<file path="src/rtl/right_shift_sequencer_pkg.sv">
// Shared types and constants for the multi-cycle right shifter and the
// single-bit right_shift_register stage it feeds.
package right_shift_sequencer_pkg;

  typedef enum logic [1:0] {
    StIdle,
    StShift,
    StDone
  } state_e;

  // Fill-mode encoding shared with right_shift_register users.
  localparam logic ModeArith = 1'b0;
  localparam logic ModeLogic = 1'b1;

endpackage

</file>
<file path="src/rtl/right_shift_sequencer_if.sv">
// Request/response bundle of the right shift sequencer; the requester holds
// the master modport and the sequencer holds the slave modport.
interface right_shift_sequencer_if #(
  parameter int unsigned width = 16,
  parameter int unsigned amt_w = 4
);

  logic             start;
  logic [width-1:0] data_in;
  logic [amt_w-1:0] shift_amt;
  logic             mode;
  logic             busy;
  logic             done;
  logic [width-1:0] result;

  modport master (
    output start,
    output data_in,
    output shift_amt,
    output mode,
    input  busy,
    input  done,
    input  result
  );

  modport slave (
    input  start,
    input  data_in,
    input  shift_amt,
    input  mode,
    output busy,
    output done,
    output result
  );

endinterface

</file>
<file path="src/rtl/right_shift_sequencer_shift_down_counter.sv">
// Loadable down counter that saturates at zero; last flags the final
// decrement so the owner can leave its counting state on that edge.
module shift_down_counter #(
  parameter int unsigned amt_w = 4
) (
  input  logic             clk,
  input  logic             reset,
  input  logic             load,
  input  logic [amt_w-1:0] load_val,
  input  logic             dec,
  output logic [amt_w-1:0] count,
  output logic             last
);

  logic [amt_w-1:0] count_q;

  always_ff @(posedge clk or posedge reset) begin
    if (reset) begin
      count_q <= '0;
    end else if (load) begin
      count_q <= load_val;
    end else if (dec && (count_q != '0)) begin
      count_q <= count_q - amt_w'(1);
    end
  end

  assign count = count_q;
  assign last  = (count_q == amt_w'(1));

endmodule

</file>
<file path="src/rtl/right_shift_sequencer.sv">
// Variable-distance arithmetic/logical right shifter that applies one bit of
// shift per clock and pulses done for one cycle when the word is complete.
module right_shift_sequencer
  import right_shift_sequencer_pkg::*;
#(
  parameter int unsigned width = 16,
  parameter int unsigned amt_w = 4
) (
  input  logic                    clk,
  input  logic                    reset,
  right_shift_sequencer_if.slave  bus
);

  state_e           state_q, state_d;
  logic [width-1:0] result_q;
  logic             mode_q;
  logic             accept;
  logic             fill;
  logic [amt_w-1:0] cnt;
  logic             cnt_last;

  // A start seen mid-shift is dropped; DONE accepts it as a back-to-back op.
  assign accept = bus.start && (state_q != StShift);

  shift_down_counter #(
    .amt_w (amt_w)
  ) u_counter (
    .clk      (clk),
    .reset    (reset),
    .load     (accept),
    .load_val (bus.shift_amt),
    .dec      (state_q == StShift),
    .count    (cnt),
    .last     (cnt_last)
  );

  always_ff @(posedge clk or posedge reset) begin
    if (reset) begin
      state_q <= StIdle;
    end else begin
      state_q <= state_d;
    end
  end

  always_comb begin
    state_d = state_q;
    unique case (state_q)
      StIdle: begin
        if (accept) state_d = (bus.shift_amt == '0) ? StDone : StShift;
      end
      StShift: begin
        if (cnt_last) state_d = StDone;
      end
      StDone: begin
        if (accept) state_d = (bus.shift_amt == '0) ? StDone : StShift;
        else        state_d = StIdle;
      end
      default: state_d = StIdle;
    endcase
  end

  // Sign fill reads the live MSB, which still holds the original sign bit.
  assign fill = (mode_q == ModeArith) ? result_q[width-1] : 1'b0;

  always_ff @(posedge clk or posedge reset) begin
    if (reset) begin
      result_q <= '0;
      mode_q   <= ModeArith;
    end else if (accept) begin
      result_q <= bus.data_in;
      mode_q   <= bus.mode;
    end else if (state_q == StShift) begin
      result_q <= {fill, result_q[width-1:1]};
    end
  end

  assign bus.busy   = (state_q == StShift);
  assign bus.done   = (state_q == StDone);
  assign bus.result = result_q;

  a_shift_count_nonzero: assert property (
    @(posedge clk) disable iff (reset) (state_q == StShift) |-> (cnt != '0)
  );

endmodule

</file>
<file path="src/flat_wrapper.sv">
// flat-port wrapper written by rule: the top's interface ports become plain ports
module right_shift_sequencer_flat import right_shift_sequencer_pkg::*;
#(
  parameter int unsigned width = 16,
  parameter int unsigned amt_w = 4
)
  (clk, reset, bus_start, bus_data_in, bus_shift_amt, bus_mode, bus_busy, bus_done, bus_result);
  right_shift_sequencer_if #(.width(width), .amt_w(amt_w)) bus_i ();
  input  logic clk;
  input  logic reset;
  input wire logic [$bits(bus_i.start)-1:0] bus_start;
  input wire logic [$bits(bus_i.data_in)-1:0] bus_data_in;
  input wire logic [$bits(bus_i.shift_amt)-1:0] bus_shift_amt;
  input wire logic [$bits(bus_i.mode)-1:0] bus_mode;
  output wire logic [$bits(bus_i.busy)-1:0] bus_busy;
  output wire logic [$bits(bus_i.done)-1:0] bus_done;
  output wire logic [$bits(bus_i.result)-1:0] bus_result;
  assign bus_i.start = bus_start;
  assign bus_i.data_in = bus_data_in;
  assign bus_i.shift_amt = bus_shift_amt;
  assign bus_i.mode = bus_mode;
  assign bus_busy = bus_i.busy;
  assign bus_done = bus_i.done;
  assign bus_result = bus_i.result;
  right_shift_sequencer #(.width(width), .amt_w(amt_w)) u_core (.clk(clk), .reset(reset), .bus(bus_i));
endmodule
</file>
<file path="config.mk">
export PLATFORM = asap7
export DESIGN_NAME = right_shift_sequencer_flat
export DESIGN_NICKNAME = d
export VERILOG_FILES = /design/src/rtl/right_shift_sequencer_pkg.sv /design/src/rtl/right_shift_sequencer_if.sv /design/src/rtl/right_shift_sequencer_shift_down_counter.sv /design/src/rtl/right_shift_sequencer.sv /design/src/flat_wrapper.sv
export SDC_FILE = /design/constraint.sdc
export NUM_CORES = 1
export LEC_CHECK = 0
export ABC_AREA = 1
export BUFFER_PORTS_ARGS = -buffer_cell BUFx2_ASAP7_75t_R
export CORE_UTILIZATION = 57
export CORNER = BC
export DETAILED_ROUTE_END_ITERATION = 7
export PLACE_DENSITY = 0.86
export REMOVE_ABC_BUFFERS = 1
export SYNTH_ARGS = -nofsm -noshare
export SYNTH_HDL_FRONTEND = slang
export SYNTH_SLANG_ARGS = --single-unit
</file>
<file path="constraint.sdc">
# times in ps, capacitances in fF
create_clock -name clk -period 240 [get_ports clk]
set_clock_uncertainty 10 [all_clocks]
set_input_delay 24 -clock clk [delete_from_list [all_inputs] [get_ports clk]]
set_output_delay 24 -clock clk [all_outputs]
set_load 1 [all_outputs]
</file>
==> run_results.csv, run 1 <==
group,metric,value,unit
layout,area_delta_synth_final,37.06,%
pwr,ir_drop,0.02629,V
synth,seq_area_frac_synth,43.71,%
route,dr.pass1.iters,2,
timing,post-route-min-period,203.0,ps
worst_setup_path,critPathMaxFanout,11,
grt,grt_max_degree,24,
route,num_vias,1594,
pwr,power.density,34990,nW/um^2
pwr,power.static_leakage,11.96,nW
clock_network,htreeDepth,1,
route,finalWirelength,417,um
clock_network,cts_tree,"done",
pwr,pwr-share-seq,34.3,%
placed_design,routabilityCongestion,0.4916,
worst_setup_path,start_kind,"register",
route,vias_per_cell,5.796,
placed_design,place_ws,43.84,ps
layout,fin_nets,258,
clock_network,clk_path_buf_depth,2,
route,wl_per_cell,1.516,um
synth,synth_warnings,1,
clock_network,clockRootBuffer,"BUFx2",
timing,maxSlewHeadroom,56.77,%
synth,netlist_instances,136,
worst_setup_path,timing.rr.start,"u_core.state_q[1]$_DFFE_PP0P_",
worst_setup_path,worstRegToRegCells,4,
synth,synth_cell_types,24,
worst_setup_path,cp_top_family,"flip-flops",
worst_setup_path,critical_path.slowest_cell,"DFFASRHQNx1",
worst_setup_path,critical_path.n_buffers_inverters,1,
timing,tightest_slew,138.3,ps
synth,ys_seq_elements,23,
placed_design,dp.final_hpwl,288.7,um
layout,fin_util,81.91,%
floorplanning,die_w,7.915,um
pwr,p_sw,455.0,uW
worst_setup_path,path_cells,"AOI21x1, BUFx3, AOI22x1, OAI21x1",
pwr,total_power,956.6,uW
worst_setup_path,cp.required,254,ps
worst_setup_path,slowest_delay,73,ps
grt,globalRouteOverflowTotal,0,
route,drc,0,
synth,avgSynthCellArea,0.1467,um^2
pwr,intPower,501.6,uW
min_path,hold_path_depth,4,
placed_design,post_dp_cell_area,24.41,um^2
layout,n_antenna_cell,0,
floorplanning,io_pins,42,
floorplanning,initial_core_util,59.76,%
clock_network,clkSinkCount,23,
floorplanning,rows,21,
worst_setup_path,critPathKind,"register to register",
run_status,status,"completed",
floorplanning,core,33.37,um^2
clock_network,clk_latency,37,ps
synth,synth_area,19.95,um^2
flow_run,drv_cap,0,
layout,nFillCells,153,
worst_setup_path,r2r_slack,37,ps
timing,rsz0062_at_grt,"no",
layout,stdcell_area,27.34,um^2
route,drtIter0Drc,47,
floorplanning,die_area,62.65,um^2
pwr,combPwrFrac,58.6,%
timing,final_hold_viol_count,0,
timing,drv_slew,0,
layout,layout_common_cells,"BUFx2, INVx1, DFFASRHQNx1, TIEHIx1, OAI21x1",
min_path,hold_path_class,"input pin to register",
grt,grt_usage,8.899,%
clock_network,ctsResizeCount,0,
clock_network,clkTransAtPathRegs,29,ps
route,antenna_left,0,
grt,grt_pass1_vias,1588,
timing,fin_ws,37.00,ps
worst_setup_path,cp-end-kind,"register",
min_path,hp-start,"bus_shift_amt[3]",
timing,max_freq,4926,MHz
min_path,holdPathEnd,"u_core.u_counter.count[3]$_DFFE_PP0P_",
pwr,clockPowerShare,7.0,%
grt,grt_first_pass_wirelength,695,um
placed_design,portBuffers,41,
layout,drive_above_1_share,39.91,%
clock_network,numCtsBuffers,3,
timing,setup_tns,0,ps
timing,finalCritPeriodShare,84.58,%
layout,final_common_cell,"BUFx2",
floorplanning,die_y,7.915,um
timing,setup_violations,0,
worst_setup_path,r2r_end,"u_core.bus.result[1]$_DFFE_PP0P_",
pwr,switching_share,47.56,%
worst_setup_path,worst_ep_arrival_time,217,ps
## logic make-up (layout without fill, tap and decap cells)
logic type | count (synthesis) | count (layout) | share of synthesized area, %
compound gates | 47 | 47 | 29.61
buf+inv | 35 | 110 | 10.89
simple gates | 28 | 28 | 13.96
flops | 23 | 23 | 43.71
xor+xnor | 2 | 2 | 1.608
other cells | 1 | 23 | 0.2193
## worst reg2reg max path, stage delays in order (launching register included)
cell,delay [ps]
DFFASRHQNx1,73
AOI21x1,49
BUFx3,39
AOI22x1,13
OAI21x1,8
## cells in the mapped netlist
cell,n,area share [%]
AO22x1,1,0.66
NAND2x1,8,3.5
BUFx4f,1,0.58
NOR2x1,12,5.3
AO21x1,3,1.3
INVx5,1,0.51
TIEHIx1,1,0.22
DFFASRHQNx1,23,44
NOR2x2,1,0.73
BUFx3,3,1.3
OAI21x1,21,12
INVx3,1,0.37
AOI21x1,6,3.5
XOR2x2,2,1.6
AND2x4,1,0.73
AOI22x1,14,10
NAND3x1,3,2.4
AND2x2,3,1.3
BUFx6f,3,2.2
AOI211x1,1,0.88
INVx1,24,5.3
BUFx2,1,0.37
OAI22x1,1,0.73
INVx2,1,0.29
## layout make-up
cell class / instances / area, um^2 / share of cell area [%]
clock buffers: 3 / 0.2187 / 0.8000
well taps: 42 / 1.225 / 4.480
flip-flops and latches: 23 / 8.719 / 31.89
inverters: 27 / 1.283 / 4.693
multi-input cells: 77 / 9.010 / 32.96
clock inverters: 1 / 0.08748 / 0.3200
tie cells: 23 / 1.006 / 3.680
repair buffers: 79 / 5.788 / 21.17
## repair_timing
item | in CTS | in global routing
hold endpoints to repair | 19 | 1
hold buffers | 35 | 1
setup buffers | 0 | 0
## sequential cells by signal, summed over array words and instances (netlist names)
signal	count
u_core.bus.result	16
u_core.u_counter.count	4
u_core.state_q	2
u_core.mode_q	1
## power by group through the flow
stage / Combinational [mW] / Sequential, mW / Clock [mW]
floorplan: 0.432 / 0.324 / 0
global placement: 0.534 / 0.329 / 0
detailed placement: 0.543 / 0.332 / 0
CTS: 0.557 / 0.328 / 0.0673
global route: 0.587 / 0.333 / 0.0719
finish: 0.561 / 0.328 / 0.0673
## per-stage QoR
step           cells  hold slack (ps)
2_1_floorplan    150            13.99
3_3_place_gp     235            26.98
3_5_place_dp     235            27.20
4_1_cts          274           0.4926
5_1_grt          275           0.6214
6_report         275            1.382
## routing by layer
| layer | GRT usage [%] | vias up | wire (um) |
|---|---|---|---|
| M1 | - | 609 | - |
| M2 | 18.21 | 839 | 124 |
| M3 | 18.82 | 120 | 218 |
| M4 | 3.375 | 26 | 48 |
| M5 | 3.214 | 0 | 25 |
| M6 | 0 | 0 | 0 |
| M7 | 0 | - | 0 |
## how the worst max path moves through the flow
stage	startpoint	end	cells past startpoint	slack [ps]
6_report	u_core.state_q[1]$_DFFE_PP0P_	u_core.bus.result[1]$_DFFE_PP0P_	4	37
5_1_grt	u_core.state_q[0]$_DFFE_PP0P_	u_core.bus.result[6]$_DFFE_PP0P_	5	32
4_1_cts	u_core.state_q[1]$_DFFE_PP0P_	u_core.bus.result[6]$_DFFE_PP0P_	4	39
3_5_place_dp	u_core.state_q[0]$_DFFE_PP0P_	u_core.bus.result[6]$_DFFE_PP0P_	5	44
3_3_place_gp	u_core.state_q[0]$_DFFE_PP0P_	u_core.bus.result[7]$_DFFE_PP0P_	5	47
2_1_floorplan	u_core.state_q[0]$_DFFE_PP0P_	u_core.u_counter.count[1]$_DFFE_PP0P_	5	36
(Power assumes the default switching activity.)
==> run 2: changes to the inputs <==
CORE_UTILIZATION = 48   (was 57)
PLACE_DENSITY = 0.77   (was 0.86)
clock period = 180 ps   (was 240 ps; I/O delays follow)
==> run_results.csv, run 2 (same netlist as run 1, synthesis figures left out) <==
group,metric,value,unit
worst_setup_path,r2r_slack,9,ps
timing,maxSlewHeadroom,55.34,%
grt,grt_pass1_vias,1498,
timing,finalCritPeriodShare,96.55,%
worst_setup_path,worst_ep_arrival_time,146,ps
worst_setup_path,critPathMaxFanout,6,
floorplanning,rows,23,
route,drtIter0Drc,55,
placed_design,portBuffers,41,
clock_network,htreeDepth,1,
layout,n_antenna_cell,0,
pwr,total_power,1.321,mW
route,drc,0,
worst_setup_path,critPathKind,"register to output pin",
worst_setup_path,critPathCapture,"bus_busy",
worst_setup_path,cp-startpoint,"u_core.state_q[0]$_DFFE_PP0P_",
timing,drv_slew,0,
layout,final_common_cell,"BUFx2",
worst_setup_path,cp.required,152,ps
layout,layoutNonFillerInstCount,291,
worst_setup_path,r2r_end,"u_core.bus.result[15]$_DFFE_PP0P_",
timing,post-route-min-period,173.8,ps
timing,holdWs,4.708,ps
floorplanning,die_y,8.446,um
route,num_vias,1561,
pwr,power.static_leakage,12.99,nW
run_status,status,"completed",
timing,tightest_slew,142.9,ps
clock_network,clkTransAtPathRegs,28,ps
layout,fin_nets,270,
worst_setup_path,cp-end-kind,"output pin",
clock_network,ctsResizeCount,0,
floorplanning,die_w,8.446,um
timing,max_freq,5754,MHz
route,finalWirelength,400,um
layout,layout_common_cells,"BUFx2, INVx1, DFFASRHQNx1, TIEHIx1, OAI21x1",
worst_setup_path,timing.rr.start,"u_core.state_q[0]$_DFFE_PP0P_",
worst_setup_path,slowest_delay,64,ps
layout,area_delta_synth_final,43.35,%
route,wl_per_cell,1.375,um
worst_setup_path,path_cells,"NOR2x2, BUFx2",
pwr,ir_drop,0.01399,V
grt,grt_max_degree,24,
worst_setup_path,cp_top_family,"flip-flops",
worst_setup_path,critical_path.n_buffers_inverters,1,
placed_design,placed_cells,245,
floorplanning,die_area,71.33,um^2
clock_network,clockRootBuffer,"BUFx2",
worst_setup_path,critical_path.slowest_cell,"DFFASRHQNx1",
timing,rsz0062_at_grt,"no",
worst_setup_path,worstRegToRegCells,5,
timing,setup_violations,0,
layout,multi_input_area,9.010,um^2
worst_setup_path,start_kind,"register",
clock_network,clk_path_buf_depth,2,
layout,drive_above_1_share,42.86,%
route,antenna_left,0,
grt,grt_usage,7.600,%
clock_network,clk_latency,35,ps
min_path,hold_path_class,"input pin to register",
clock_network,cts_tree,"done",
floorplanning,initial_core_util,50.40,%
timing,final_hold_viol_count,0,
grt,globalRouteOverflowTotal,0,
worst_setup_path,cp.depth,2,
layout,regArea,8.719,um^2
pwr,power.density,46220,nW/um^2
route,dr.pass1.iters,2,
grt,grt_first_pass_wirelength,677,um
layout,nFillCells,198,
clock_network,clkSinkCount,23,
layout,largest_reg_flops,16,
floorplanning,io_pins,42,
floorplanning,core,39.57,um^2
placed_design,routabilityCongestion,0.4836,
route,vias_per_cell,5.364,
placed_design,dp.final_hpwl,293.7,um
flow_run,drv_cap,0,
clock_network,numCtsBuffers,3,
[run 2: area by class of cell]
type / instances / share of cell area [%]
repair buffers: 91 / 24.27
inverters: 27 / 4.488
multi-input cells: 77 / 31.51
tie cells: 23 / 3.519
flip-flops and latches: 23 / 30.49
clock buffers: 4 / 1.020
well taps: 46 / 4.691
[run 2: report_power, final]
| part | switching [mW] | total (mW) | internal [mW] |
|---|---|---|---|
| logic | 0.457 | 0.815 | 0.358 |
| registers | 0.0867 | 0.420 | 0.333 |
| clock network | 0.0568 | 0.0867 | 0.0299 |
[run 2: how the worst min path moves through the flow]
| stage | start | to | slack (ps) | cells after the start |
|---|---|---|---|---|
| after floorplan | bus_data_in[0] | u_core.bus.result[0]$_DFFE_PP0P_ | 8 | 2 |
| after global placement | bus_data_in[9] | u_core.bus.result[9]$_DFFE_PP0P_ | 21 | 3 |
| after detailed placement | bus_data_in[5] | u_core.bus.result[5]$_DFFE_PP0P_ | 22 | 3 |
| after CTS | bus_data_in[12] | u_core.bus.result[12]$_DFFE_PP0P_ | 4 | 5 |
| after global routing | bus_data_in[5] | u_core.bus.result[5]$_DFFE_PP0P_ | 3 | 5 |
| final | bus_data_in[7] | u_core.bus.result[7]$_DFFE_PP0P_ | 5 | 5 |
[run 2: routing by layer]
layer	vias up	GRT usage (%)	wire, um
M5	0	2.457	16
M1	633	-	-
M6	0	0	0
M4	21	2.461	44
M7	-	0	0
M3	85	15.84	202
M2	822	16.34	135
[run 2: metrics by stage]
step / setup WS [ps] / TNS [ps] / utilization [%] / area (um^2)
after detailed placement: 8.892 / 0 / 63.60 / 25.17
after CTS: 5.214 / 0 / 72.26 / 28.59
final: 6.210 / 0 / 72.26 / 28.59
after floorplan: -24.24 / -151.8 / - / 20.02
after global placement: 12.01 / 0 / 63.60 / 25.17
after global routing: 0.7555 / 0 / 72.26 / 28.59
[run 2: worst min-delay path: stages]
cell and delay [ps]:
BUFx2 10, BUFx2 12, BUFx2 12, AOI22x1 7, OAI21x1 5
[run 2: timing repair]
| action | in CTS | in global routing |
|---|---|---|
| setup buffers | 1 | 0 |
| hold endpoints to repair | 22 | 0 |
| endpoints found under the setup margin | 1 | 0 |
| hold buffers | 41 | 0 |
==> run 3: changes to the inputs <==
CORE_ASPECT_RATIO = 0.8   (was not set)
==> run_results.csv, run 3 (same netlist as run 1, synthesis figures left out) <==
group,metric,value,unit
clock_network,ctsResizeCount,0,
layout,layoutNonFillerInstCount,286,
pwr,power.static_leakage,12.99,nW
grt,grt_usage,7.303,%
worst_setup_path,cp-end-kind,"output pin",
route,num_vias,1622,
clock_network,clockRootBuffer,"BUFx2",
layout,drive_above_1_share,42.62,%
worst_setup_path,worst_ep_arrival_time,147,ps
timing,rsz0062_at_grt,"no",
floorplanning,initial_core_util,49.35,%
flow_run,drv_cap,0,
timing,finalCritPeriodShare,97.31,%
route,wl_per_cell,1.381,um
worst_setup_path,worstRegToRegCells,6,
clock_network,clkTransAtPathRegs,28,ps
layout,layout_common_cells,"BUFx2, INVx1, DFFASRHQNx1, TIEHIx1, OAI21x1",
clock_network,clk_path_buf_depth,2,
floorplanning,io_pins,42,
route,m4_length,37,um
pwr,switching_share,45.76,%
route,drtIter0Drc,13,
layout,largest_reg_flops,16,
timing,setup_violations,0,
placed_design,dp.final_hpwl,301.5,um
timing,tightest_slew,141.1,ps
route,wl_m3,193,um
timing,post-route-min-period,175.2,ps
grt,grt_max_degree,24,
pwr,pwr-share-seq,31.9,%
floorplanning,die_w,9.207,um
route,dr.pass1.iters,3,
clock_network,numCtsBuffers,3,
worst_setup_path,cp.required,152,ps
route,antenna_left,0,
timing,fin_ws,4.846,ps
layout,fin_nets,269,
clock_network,clkSinkCount,23,
worst_setup_path,critPathMaxFanout,6,
placed_design,post_dp_cell_area,24.96,um^2
timing,holdWs,1.514,ps
worst_setup_path,start_kind,"register",
floorplanning,die_y,7.766,um
worst_setup_path,timing.rr.start,"u_core.state_q[0]$_DFFE_PP0P_",
worst_setup_path,critPathKind,"register to output pin",
floorplanning,die_area,71.50,um^2
layout,nFillCells,201,
clock_network,htreeDepth,1,
placed_design,routabilityCongestion,0.5045,
worst_setup_path,r2r_end,"u_core.u_counter.count[1]$_DFFE_PP0P_",
worst_setup_path,r2r_slack,6,ps
pwr,clockPowerShare,6.6,%
timing,max_freq,5709,MHz
clock_network,cts_tree,"done",
layout,n_antenna_cell,0,
pwr,combPwrFrac,61.5,%
min_path,hold_path_class,"input pin to asynchronous set/reset pin",
floorplanning,rows,21,
pwr,power.density,46600,nW/um^2
clock_network,clk_latency,35,ps
placed_design,place_ws,7.946,ps
floorplanning,core,40.42,um^2
route,m2Wirelength,137,um
layout,fin_util,70.27,%
pwr,p_sw,605.7,uW
timing,final_hold_viol_count,0,
layout,stdcell_area,28.40,um^2
route,vias_per_cell,5.671,
grt,grt_first_pass_wirelength,690,um
timing,maxSlewHeadroom,55.91,%
timing,drv_slew,0,
grt,globalRouteOverflowTotal,0,
route,drc,0,
layout,final_common_cell,"BUFx2",
grt,grt_pass1_vias,1618,
pwr,ir_drop,0.01294,V
placed_design,placed_cells,240,
placed_design,portBuffers,41,
layout,area_delta_synth_final,42.40,%
run_status,status,"completed",
route,finalWirelength,395,um
pwr,intPower,717.8,uW
## run 3: cell count changes in the layout (fill, tap and decap cells not counted)
cell and change:
BUFx2 -1
## run 3: metrics by stage
step	TNS, ps	power (mW)
final	0	1.323
after global routing	0	1.373
after CTS	0	1.326
after detailed placement	0	1.207
after global placement	0	1.194
after floorplan	-151.8	1.008
## run 3: routing by layer
metal | vias to the layer above | GRT usage [%] | share of wire (%)
M2 | 840 | 15.27 | 35
M5 | 0 | 3.478 | 6.8
M6 | 0 | 0 | 0
M4 | 30 | 1.965 | 9.4
M1 | 631 | - | -
M3 | 121 | 15.14 | 49
M7 | - | 0 | 0
## run 3: power by group through the flow
stage | Clock, mW | Sequential, mW | Combinational (mW)
CTS | 0.0869 | 0.423 | 0.817
floorplan | 0 | 0.432 | 0.576
global route | 0.0924 | 0.430 | 0.851
finish | 0.0872 | 0.423 | 0.814
global placement | 0 | 0.437 | 0.757
detailed placement | 0 | 0.439 | 0.768
## run 3: worst max path at each step
stage	start	end	slack, ps	depth (start not counted)
global placement	u_core.state_q[1]$_DFFE_PP0P_	u_core.u_counter.count[2]$_DFFE_PP0P_	13	5
finish	u_core.state_q[0]$_DFFE_PP0P_	bus_busy	5	2
CTS	u_core.state_q[0]$_DFFE_PP0P_	bus_busy	5	2
floorplan	u_core.state_q[0]$_DFFE_PP0P_	u_core.u_counter.count[1]$_DFFE_PP0P_	-24	5
detailed placement	u_core.state_q[1]$_DFFE_PP0P_	u_core.u_counter.count[2]$_DFFE_PP0P_	8	5
global route	u_core.state_q[0]$_DFFE_PP0P_	bus_busy	0.03	2
## run 3: repair_timing
action                                 4_1_cts  5_1_grt
setup endpoints to repair                    1        0
setup buffers                                2        0
hold buffers                                39        1
endpoints found under the hold margin       21        1
## run 3: final cells by class
cell class / count / area [um^2] / share of cell area, %
tie: 23 / 1.006 / 3.542
tap: 42 / 1.225 / 4.312
multi-input combinational: 77 / 9.010 / 31.72
sequential: 23 / 8.719 / 30.70
inverter: 27 / 1.283 / 4.517
clock buffer: 4 / 0.2916 / 1.027
timing repair buffer: 90 / 6.867 / 24.18
## run 3: critical path, cell delays in order (launching register included)
cell and delay (ps):
DFFASRHQNx1 64, NOR2x2 26, BUFx2 21
